`config.mk`:
```
export PLATFORM = asap7
export DESIGN_NAME = mux2_1_arb
export DESIGN_NICKNAME = d
export VERILOG_FILES = /design/src/rtl/mux2_1_arb_pkg.sv /design/src/rtl/mux2_1_arb_axis_skid_buf.sv /design/src/rtl/mux2_1_arb.sv
export SDC_FILE = /design/constraint.sdc
export NUM_CORES = 1
export LEC_CHECK = 0
export BUFFER_PORTS_ARGS = -buffer_cell BUFx2_ASAP7_75t_R
export CAP_MARGIN = 40
export CORE_AREA = 2 2 6.5 6.7
export CORNER = BC
export CTS_CLUSTER_DIAMETER = 50
export CTS_CLUSTER_SIZE = 10
export DETAILED_ROUTE_END_ITERATION = 8
export DIE_AREA = 0 0 8.5 8.7
export GPL_TIMING_DRIVEN = 0
export PLACE_DENSITY = 0.74
export SYNTH_ARGS = -nofsm -noshare
export SYNTH_HDL_FRONTEND = slang
export SYNTH_SLANG_ARGS = --single-unit
```
`constraint.sdc`:
```
# times in ps, capacitances in fF
create_clock -name clk -period 180 [get_ports clk]
set_clock_uncertainty 10 [all_clocks]
set_input_delay 18 -clock clk [delete_from_list [all_inputs] [get_ports clk]]
set_output_delay 18 -clock clk [all_outputs]
set_load 1 [all_outputs]
```
`src/rtl/mux2_1_arb_pkg.sv`:
```
// Shared definitions for the frame-aware 2:1 AXIS merger: FSM encoding,
// arbitration mode constants and the winner-selection rule.
package mux2_1_arb_pkg;

  typedef enum logic [1:0] {
    ST_IDLE  = 2'd0,
    ST_LOCK0 = 2'd1,
    ST_LOCK1 = 2'd2
  } arb_state_t;

  localparam int ARB_RR    = 0;
  localparam int ARB_FIXED = 1;

  // Returns the winning slave index; only meaningful when at least one input is valid.
  function automatic logic pick_winner(input int mode, input logic v0, input logic v1,
                                       input logic last);
    if (mode == ARB_FIXED) return !v0;
    if (v0 && v1) return !last;
    return v1;
  endfunction

endpackage

```
`src/rtl/mux2_1_arb_axis_skid_buf.sv`:
```
// Two-entry AXIS register slice (main + skid). in_tready is a pure flop output,
// so upstream ready never sees out_tready combinationally.
module axis_skid_buf #(
  parameter int width = 1
) (
  input  logic             clk,
  input  logic             rst_n,
  input  logic [width-1:0] in_tdata,
  input  logic             in_tvalid,
  input  logic             in_tlast,
  output logic             in_tready,
  output logic [width-1:0] out_tdata,
  output logic             out_tvalid,
  output logic             out_tlast,
  input  logic             out_tready
);

  logic [width:0] main_q;
  logic [width:0] skid_q;
  logic           main_vld;
  logic           skid_vld;
  logic           pop;
  logic           push;

  assign in_tready  = !skid_vld;
  assign pop        = main_vld && out_tready;
  assign push       = in_tvalid && !skid_vld;
  assign out_tvalid = main_vld;
  assign out_tlast  = main_q[width];
  assign out_tdata  = main_q[width-1:0];

  always_ff @(posedge clk) begin
    if (!rst_n) begin
      main_q   <= '0;
      main_vld <= 1'b0;
      skid_vld <= 1'b0;
    end else if (skid_vld) begin
      // Full: no intake; drain the skid into main as soon as main is taken.
      if (pop) begin
        main_q   <= skid_q;
        skid_vld <= 1'b0;
      end
    end else if (push) begin
      if (!main_vld || pop) begin
        main_q   <= {in_tlast, in_tdata};
        main_vld <= 1'b1;
      end else begin
        skid_vld <= 1'b1;
      end
    end else if (pop) begin
      main_vld <= 1'b0;
    end
  end

  always_ff @(posedge clk) begin
    if (push && main_vld && !pop) skid_q <= {in_tlast, in_tdata};
  end

endmodule

```
`src/rtl/mux2_1_arb.sv`:
```
// Frame-aware 2:1 AXIS merger: per-frame arbitration (round-robin or fixed
// priority) feeding a registered skid output stage.
module mux2_1_arb
  import mux2_1_arb_pkg::*;
#(
  parameter int width    = 1,
  parameter int arb_mode = ARB_RR
) (
  input  logic             clk,
  input  logic             rst_n,
  input  logic [width-1:0] s0_axis_tdata,
  input  logic             s0_axis_tvalid,
  input  logic             s0_axis_tlast,
  output logic             s0_axis_tready,
  input  logic [width-1:0] s1_axis_tdata,
  input  logic             s1_axis_tvalid,
  input  logic             s1_axis_tlast,
  output logic             s1_axis_tready,
  output logic [width-1:0] m_axis_tdata,
  output logic             m_axis_tvalid,
  output logic             m_axis_tlast,
  input  logic             m_axis_tready,
  output logic             grant,
  output logic             busy
);

  arb_state_t       state;
  logic             last_grant;
  logic             in_rdy;
  logic             sel_vld;
  logic             sel_last;
  logic [width-1:0] sel_data;
  logic             win;

  assign win            = pick_winner(arb_mode, s0_axis_tvalid, s1_axis_tvalid, last_grant);
  assign s0_axis_tready = (state == ST_LOCK0) && in_rdy;
  assign s1_axis_tready = (state == ST_LOCK1) && in_rdy;

  always_comb begin
    sel_vld  = 1'b0;
    sel_last = 1'b0;
    sel_data = '0;
    case (state)
      ST_LOCK0: begin
        sel_vld  = s0_axis_tvalid;
        sel_last = s0_axis_tlast;
        sel_data = s0_axis_tdata;
      end
      ST_LOCK1: begin
        sel_vld  = s1_axis_tvalid;
        sel_last = s1_axis_tlast;
        sel_data = s1_axis_tdata;
      end
      default: ;
    endcase
  end

  // The lock is released on the edge that accepts the granted input's tlast beat.
  always_ff @(posedge clk) begin
    if (!rst_n) begin
      state      <= ST_IDLE;
      grant      <= 1'b0;
      busy       <= 1'b0;
      last_grant <= 1'b1;
    end else begin
      case (state)
        ST_IDLE: begin
          if (s0_axis_tvalid || s1_axis_tvalid) begin
            state <= win ? ST_LOCK1 : ST_LOCK0;
            grant <= win;
            busy  <= 1'b1;
          end
        end
        ST_LOCK0: begin
          if (s0_axis_tvalid && in_rdy && s0_axis_tlast) begin
            state      <= ST_IDLE;
            busy       <= 1'b0;
            last_grant <= 1'b0;
          end
        end
        ST_LOCK1: begin
          if (s1_axis_tvalid && in_rdy && s1_axis_tlast) begin
            state      <= ST_IDLE;
            busy       <= 1'b0;
            last_grant <= 1'b1;
          end
        end
        default: begin
          state <= ST_IDLE;
          busy  <= 1'b0;
        end
      endcase
    end
  end

  axis_skid_buf #(.width(width)) u_out (
    .clk        (clk),
    .rst_n      (rst_n),
    .in_tdata   (sel_data),
    .in_tvalid  (sel_vld),
    .in_tlast   (sel_last),
    .in_tready  (in_rdy),
    .out_tdata  (m_axis_tdata),
    .out_tvalid (m_axis_tvalid),
    .out_tlast  (m_axis_tlast),
    .out_tready (m_axis_tready)
  );

endmodule
```
==> results of run 1 <==
[worst min path at each step]
stage                  startpoint                             to  cells past startpoint
floorplan                   rst_n      u_out.skid_vld$_SDFF_PN0_                      1
global placement            rst_n      u_out.skid_vld$_SDFF_PN0_                      2
detailed placement          rst_n      u_out.skid_vld$_SDFF_PN0_                      2
CTS                 m_axis_tready  u_out.out_tvalid$_SDFFE_PN0P_                      3
global route        s1_axis_tdata      u_out.skid_q[0]$_DFFE_PP_                      3
finish              s1_axis_tdata      u_out.skid_q[0]$_DFFE_PP_                      3
[worst max-delay path, stage by stage (launching register included)]
cell,delay [ps]
DFFHQNx1,44
BUFx3,23
AND3x1,22
BUFx2,15
[layer usage]
metal	global-route usage [%]	vias to the layer above
M5	1.21	0
M7	0	-
M1	-	311
M3	5.18	28
M2	5.90	365
M6	0	0
M4	2.64	8
[timing repair]
| action | 4_1_cts | 5_1_grt |
|---|---|---|
| gates resized for setup | 0 | 0 |
| endpoints found under the hold margin | 4 | 1 |
| hold buffers | 1 | 1 |
[logic make-up after synthesis]
group	count (synthesis)
compound gates	24
buf+inv	18
flops	11
simple gates	27
[state kept, by name, indices dropped and copies added, names as in the netlist]
signal	count
u_out.skid_vld	1
u_out.out_tvalid	1
last_grant	1
state	2
busy	1
grant	1
u_out.skid_q	2
u_out.main_q	2
[cell usage in the layout (no fill, tap or decap)]
| cell type | n |
|---|---|
| NOR2x1 | 4 |
| AOI21x1 | 3 |
| AO21x1 | 7 |
| NAND2x1 | 3 |
| OA211x2 | 4 |
| BUFx3 | 1 |
| AND2x2 | 3 |
| BUFx6f | 3 |
| INVx2 | 1 |
| OR3x1 | 4 |
| DFFHQNx1 | 11 |
| BUFx2 | 20 |
| OA21x2 | 5 |
| AND4x1 | 2 |
| INVx1 | 12 |
| INVx3 | 1 |
| AO221x1 | 1 |
| AND2x4 | 1 |
| AND3x1 | 9 |
| AO21x2 | 2 |
| AND3x2 | 1 |
| AO22x1 | 2 |
[where the power goes]
group          internal (uW)  switching [uW]  total [uW]  leakage, uW
Sequential               111            8.44         119      0.00172
Combinational           41.1            30.5        71.7      0.00562
Clock                   29.5            31.4        60.9     0.000174
[synthesized netlist by cell type]
cell type	count	area share, %
NAND2x1	3	2.8
INVx3	1	0.78
AO21x2	2	2.2
AO221x1	1	1.6
AND3x1	9	8.4
AO21x1	7	6.5
BUFx6f	3	4.7
BUFx3	1	0.93
AND2x2	3	2.8
NOR2x1	4	3.7
OA211x2	4	5.0
DFFHQNx1	11	34
INVx1	12	5.6
AOI21x1	3	3.7
AND2x4	1	1.6
OA21x2	5	5.4
OR3x1	4	3.7
INVx2	1	0.62
AND3x2	1	1.1
AO22x1	2	2.8
AND4x1	2	2.2
[cell type report]
type	count	area, sq um	area share, %
buffer	4	0.525	4.45
clock buffer	4	0.292	2.47
sequential	11	3.21	27.2
inverter	14	0.656	5.56
tap	32	0.933	7.91
multi-input combinational	51	5.02	42.5
timing repair buffer	16	1.17	9.89
[per-stage QoR]
| stage | std cells | setup WS, ps |
|---|---|---|
| finish | 132 | 18.2 |
| global route | 132 | 13.3 |
| CTS | 131 | 17.2 |
| detailed placement | 126 | 16.4 |
| global placement | 126 | 17.5 |
| floorplan | 80 | 23.1 |
==> run_results.csv, run 1 <==
group,metric,value,unit
setup_path,worstPathMaxFanout,10,
synth,ys_seq_area_share,34.1,%
setup_path,regToRegSetupSlack,21,ps
synth,synth-seq-cells,11,
placed_design,port_buffers,14,
setup_path,r2r_end,"u_out.main_q[1]$_SDFFE_PN0P_",
routing,dr_wl_m3,75,um
routing,wl,173,um
routing,avgViaCountPerCell,5.39,
synth,synthXorXnorAreaFrac,0,%
layout,final_util,61.7,%
grt,gr-usage-all-layers,3.00,%
clocking,clkLatencyLatePin,29,ps
setup_path,path_class,"flip-flop to output port",
layout,insertedDiodeCount,0,
synth,synth_fa_ha_area_share,0,%
clocking,cts-htree-levels,1,
grt,overflow,0,
setup_path,crit_arrival,134,ps
clocking,tritoncts,"built",
synth,yosys_warnings,1,
floorplan,ios,16,
routing,vias,712,
clocking,clkTransAtPathRegs,16,ps
routing,dr.pass1.iters,3,
clocking,cts_buffer_depth,2,
routing,wl_per_cell,1.31,um
synth,synth-compound-area-share,27.1,%
min_path,hp-class,"input port to flip-flop",
sta,hold_ws,6.13,ps
pwr,report.power.total,252,uW
sta,setup_tns,0,ps
sta,setup_viol,0,
floorplan,start_util,49.2,%
synth,ys_types,21,
routing,drcViolationCount,0,
grt,grt_first_pass_wirelength,280,um
setup_path,r2r_start,"state[0]$_SDFFE_PN0P_",
clocking,cts_setup_buffers,0,
routing,wl_m4,25,um
setup_path,startpoint,"u_out.skid_vld$_SDFF_PN0_",
routing,drt-m2-wl,66,um
sta,rsz0062_at_grt,"no",
synth,synth_area_per_cell,0.118,sq um
setup_path,worstSetupEndpointType,"output port",
pwr,p_per_area,21400,nW/um^2
floorplan,coreArea,19.1,sq um
floorplan,fp.dieH,8.70,um
sta,fin_crit_sh,89.9,%
sta,min_period,162,ps
sta,hold_violations,0,
layout,fillers,123,
placed_design,place.gp.congestion,0.503,
setup_path,reg2reg_depth,6,
synth,synth_comb_area_leader,"compound AO/OA/AOI/OAI gates",
synth,synthSimpleGateAreaFrac,26.2,%
synth,synthCells,80,
pwr,leakage,0.00752,uW
sta,slew_violations,0,
clocking,numCtsBuffers,3,
synth,syn_nets,89,
setup_path,cp.required,152,ps
layout,drive_gt1_share,42.0,%
placed_design,placed_cell_area,11.4,sq um
pwr,ir_drop,5270,uV
setup_path,start_kind,"flip-flop",
setup_path,worstSetupEndpoint,"s1_axis_tready",
layout,nets,110,
routing,drtIter0Drc,24,
placed_design,hpwl,140,um
floorplan,fp.dieW,8.50,um
routing,ant_nets,0,
sta,max_slew_margin,91.2,%
run_status,status,"finished, final reports clean",
grt,grt_max_degree,11,
clocking,cts.sinks,11,
sta,max_slew.worst_pin.slew,28.1,ps
sta,clock.fmax,6.18,GHz
clocking,root_buffer,"BUFx2",
job,drv_cap,0,
layout,syn_to_final_growth,25.4,%
grt,grt_pass1_vias,669,
layout,fin_area,11.8,sq um
routing,topRoutingLayerUsed,"M5",
floorplan,design.die.area,74.0,sq um
synth,netlist_area,9.40,sq um
floorplan,rows,16,
No activity file was read; power rests on OpenSTA's default activity.
==> inputs of run 2 (changes only) <==
--- a/config.mk
+++ b/config.mk
@@ -7,14 +7,16 @@
 export LEC_CHECK = 0
 export BUFFER_PORTS_ARGS = -buffer_cell BUFx2_ASAP7_75t_R
 export CAP_MARGIN = 40
-export CORE_AREA = 2 2 6.5 6.7
+export CORE_AREA = 2 2 6.4 6.6
 export CORNER = BC
 export CTS_CLUSTER_DIAMETER = 50
 export CTS_CLUSTER_SIZE = 10
 export DETAILED_ROUTE_END_ITERATION = 8
-export DIE_AREA = 0 0 8.5 8.7
+export DIE_AREA = 0 0 8.4 8.6
 export GPL_TIMING_DRIVEN = 0
 export PLACE_DENSITY = 0.74
 export SYNTH_ARGS = -nofsm -noshare
 export SYNTH_HDL_FRONTEND = slang
+export SYNTH_HIERARCHICAL = 1
+export SYNTH_MINIMUM_KEEP_SIZE = 0
 export SYNTH_SLANG_ARGS = --single-unit
==> run 2 against run 1 <==
Die area fell by 2.3%. Global-route usage increased by 0.084 points. Synthesized cell count down 7.5%. Non-clock buffer count rose by 4. Register-to-register slack worse by 14 ps. Sequential cell count stayed put. Fmax shrank 6.5%. Largest power group unchanged. Highest routed layer unchanged.
==> run_results.csv, run 2 <==
group,metric,value,unit
run_status,status,"finished, final reports clean",
sta,slew_violations,0,
clocking,clkLatencyLatePin,29,ps
synth,synth.most_common_cell,"INVx1",
min_path,hp-class,"input port to flip-flop",
sta,max_slew.worst_pin.slew,45.8,ps
synth,synth_top_area_share,36.1,%
sta,min_period,173,ps
floorplan,coreArea,18.7,sq um
synth,ys.flop_type,"DFFHQNx1",
floorplan,design.die.area,72.2,sq um
sta,fin_crit_sh,96.2,%
synth,synth-compound-area-share,32.6,%
clocking,root_buffer,"BUFx2",
pwr,leakage,0.00737,uW
routing,ant_nets,0,
synth,synthXorXnorAreaFrac,0,%
synth,synthCells,74,
routing,wl_per_cell,1.27,um
routing,wl_m4,23,um
routing,avgViaCountPerCell,5.28,
synth,syn_nets,83,
synth,yosys_warnings,33,
clocking,clkTransAtPathRegs,16,ps
routing,drt-m2-wl,66,um
min_path,min_path_cells,3,
setup_path,start_kind,"flip-flop",
layout,drive_gt1_share,50.5,%
pwr,ir_drop,5320,uV
floorplan,start_util,47.7,%
setup_path,r2r_start,"state[1]$_SDFFE_PN0P_",
layout,syn_to_final_growth,35.1,%
floorplan,rows,16,
routing,vias,702,
layout,stdcell_count,133,
setup_path,r2r_end,"u_out/main_q[1]$_SDFFE_PN0P_",
routing,drtIter0Drc,13,
placed_design,placed_cells,121,
synth,ys_seq_area_share,36.1,%
setup_path,worstPathMaxFanout,4,
synth,yosys.area.top_type,"DFFHQNx1",
setup_path,path_class,"flip-flop to flip-flop",
grt,overflow,0,
layout,fin_area,12.0,sq um
floorplan,ios,16,
min_path,hold_start,"m_axis_tready",
sta,hold_ws,3.78,ps
clocking,numCtsBuffers,3,
placed_design,placed_cell_area,11.0,sq um
synth,netlist_area,8.89,sq um
synth,synthSimpleGateAreaFrac,21.8,%
setup_path,worstSetupEndpointType,"flip-flop",
placed_design,place.gp.congestion,0.503,
grt,gr-usage-all-layers,3.08,%
synth,synth_area_per_cell,0.120,sq um
synth,synth-seq-cells,11,
setup_path,startpoint,"state[1]$_SDFFE_PN0P_",
synth,async_flop_share,0,%
synth,synthTopCellsByArea,"DFFHQNx1 (36%), INVx1 (7.9%), OA211x2 (7.9%)",
job,drv_cap,0,
routing,wl,169,um
layout,layout_common_cells,"BUFx2 (21), INVx1 (14), DFFHQNx1 (9)",
sta,setup_viol,0,
floorplan,fp.dieW,8.40,um
routing,drcViolationCount,0,
layout,top_regs,"state x2, u_out/main_q x2, u_out/skid_q x2",
layout,fillers,113,
placed_design,port_buffers,15,
setup_path,crit_arrival,186,ps
routing,topRoutingLayerUsed,"M5",
layout,insertedDiodeCount,0,
layout,nets,111,
setup_path,cp.required,193,ps
layout,final_common_cell,"BUFx2",
sta,max_slew_margin,85.7,%
clocking,cts.sinks,11,
routing,dr.pass1.iters,4,
synth,synth_comb_area_leader,"compound AO/OA/AOI/OAI gates",
setup_path,reg2reg_depth,7,
floorplan,fp.dieH,8.60,um
routing,dr_wl_m3,71,um
clocking,cts_buffer_depth,2,
min_path,hold_path_end,"u_out/skid_vld$_SDFF_PN0_",
grt,grt_first_pass_wirelength,287,um
sta,clock.fmax,5.78,GHz
setup_path,regToRegSetupSlack,7,ps
clocking,cts-htree-levels,1,
sta,hold_violations,0,
synth,ys_types,20,
synth,synthTopCellsByCount,"INVx1 (16), DFFHQNx1 (11), AO21x1 (6), NOR2x1 (6), OA211x2 (6)",
grt,grt_pass1_vias,691,
synth,synth_fa_ha_area_share,0,%
pwr,p_per_area,21700,nW/um^2
clocking,tritoncts,"built",
placed_design,hpwl,133,um
grt,grt_max_degree,10,
run 2: cell count changes after synthesis, sizes merged, moves of 2 or more:
cell	previous run	this run
AND3	10	5
OR3	4	0
BUF	4	1
AND4	2	0
AO21	9	7
AOI21	3	1
INV	14	16
NOR2	4	6
OA211	4	6
run 2: metal layers:
layer | vias up | GRT usage (%)
M7 | - | 0
M3 | 22 | 4.95
M6 | 0 | 0
M5 | 0 | 1.61
M2 | 366 | 6.04
M4 | 9 | 2.85
M1 | 305 | -
run 2: cell type report:
type / count / area (sq um) / share of cell area [%]
multi-input combinational: 46 / 4.91 / 40.9
sequential: 11 / 3.24 / 26.9
timing repair buffer: 23 / 1.76 / 14.7
tap: 32 / 0.933 / 7.77
inverter: 16 / 0.729 / 6.07
clock buffer: 4 / 0.292 / 2.43
buffer: 1 / 0.146 / 1.21
run 2: through the flow:
step	setup TNS, ps	power, uW	utilization (%)	setup slack, ps
2_1_floorplan	0	176	-	0.115
3_3_place_gp	-13.6	193	58.9	-6.80
3_5_place_dp	-15.0	194	58.9	-7.49
4_1_cts	0	257	62.7	1.18
5_1_grt	-0.276	269	64.4	-0.276
6_report	0	260	64.4	6.87
run 2: critical path, cell delays in order (launching register included):
cell	delay, ps
DFFHQNx2	50
INVx2	9
AND2x2	16
AO22x2	21
NAND2x2	8
AO21x2	22
NAND2x1	8
OA211x2	20
run 2: power breakdown:
group / switching, uW / leakage, uW / internal (uW)
Clock: 32.5 / 0.000174 / 29.5
Combinational: 30.7 / 0.00541 / 43.5
Sequential: 11.1 / 0.00179 / 113
Total: 74.2 / 0.00737 / 186
run 2: worst max path at each step:
| stage | end | slack (ps) |
|---|---|---|
| after floorplan | u_out/main_q[0]$_SDFFE_PN0P_ | 0.1 |
| after global placement | u_out/main_q[0]$_SDFFE_PN0P_ | -7 |
| after detailed placement | u_out/main_q[1]$_SDFFE_PN0P_ | -7 |
| after CTS | u_out/main_q[0]$_SDFFE_PN0P_ | 1 |
| after global routing | u_out/main_q[1]$_SDFFE_PN0P_ | -0.3 |
| final | u_out/main_q[1]$_SDFFE_PN0P_ | 7 |
run 2: what timing repair did:
item | in CTS | in global routing
hold endpoints to repair | 2 | 0
hold buffers | 2 | 0
gates resized for setup | 0 | 1
setup endpoints to repair | 2 | 2
setup buffers | 3 | 3
pin swaps | 0 | 2
run 2: cell families (layout without fill, tap and decap cells):
family,after synthesis,count (layout)
AND/OR/NAND/NOR,21,21
AO/OA/AOI/OAI,25,25
flip-flops,11,11
buffers and inverters,17,44
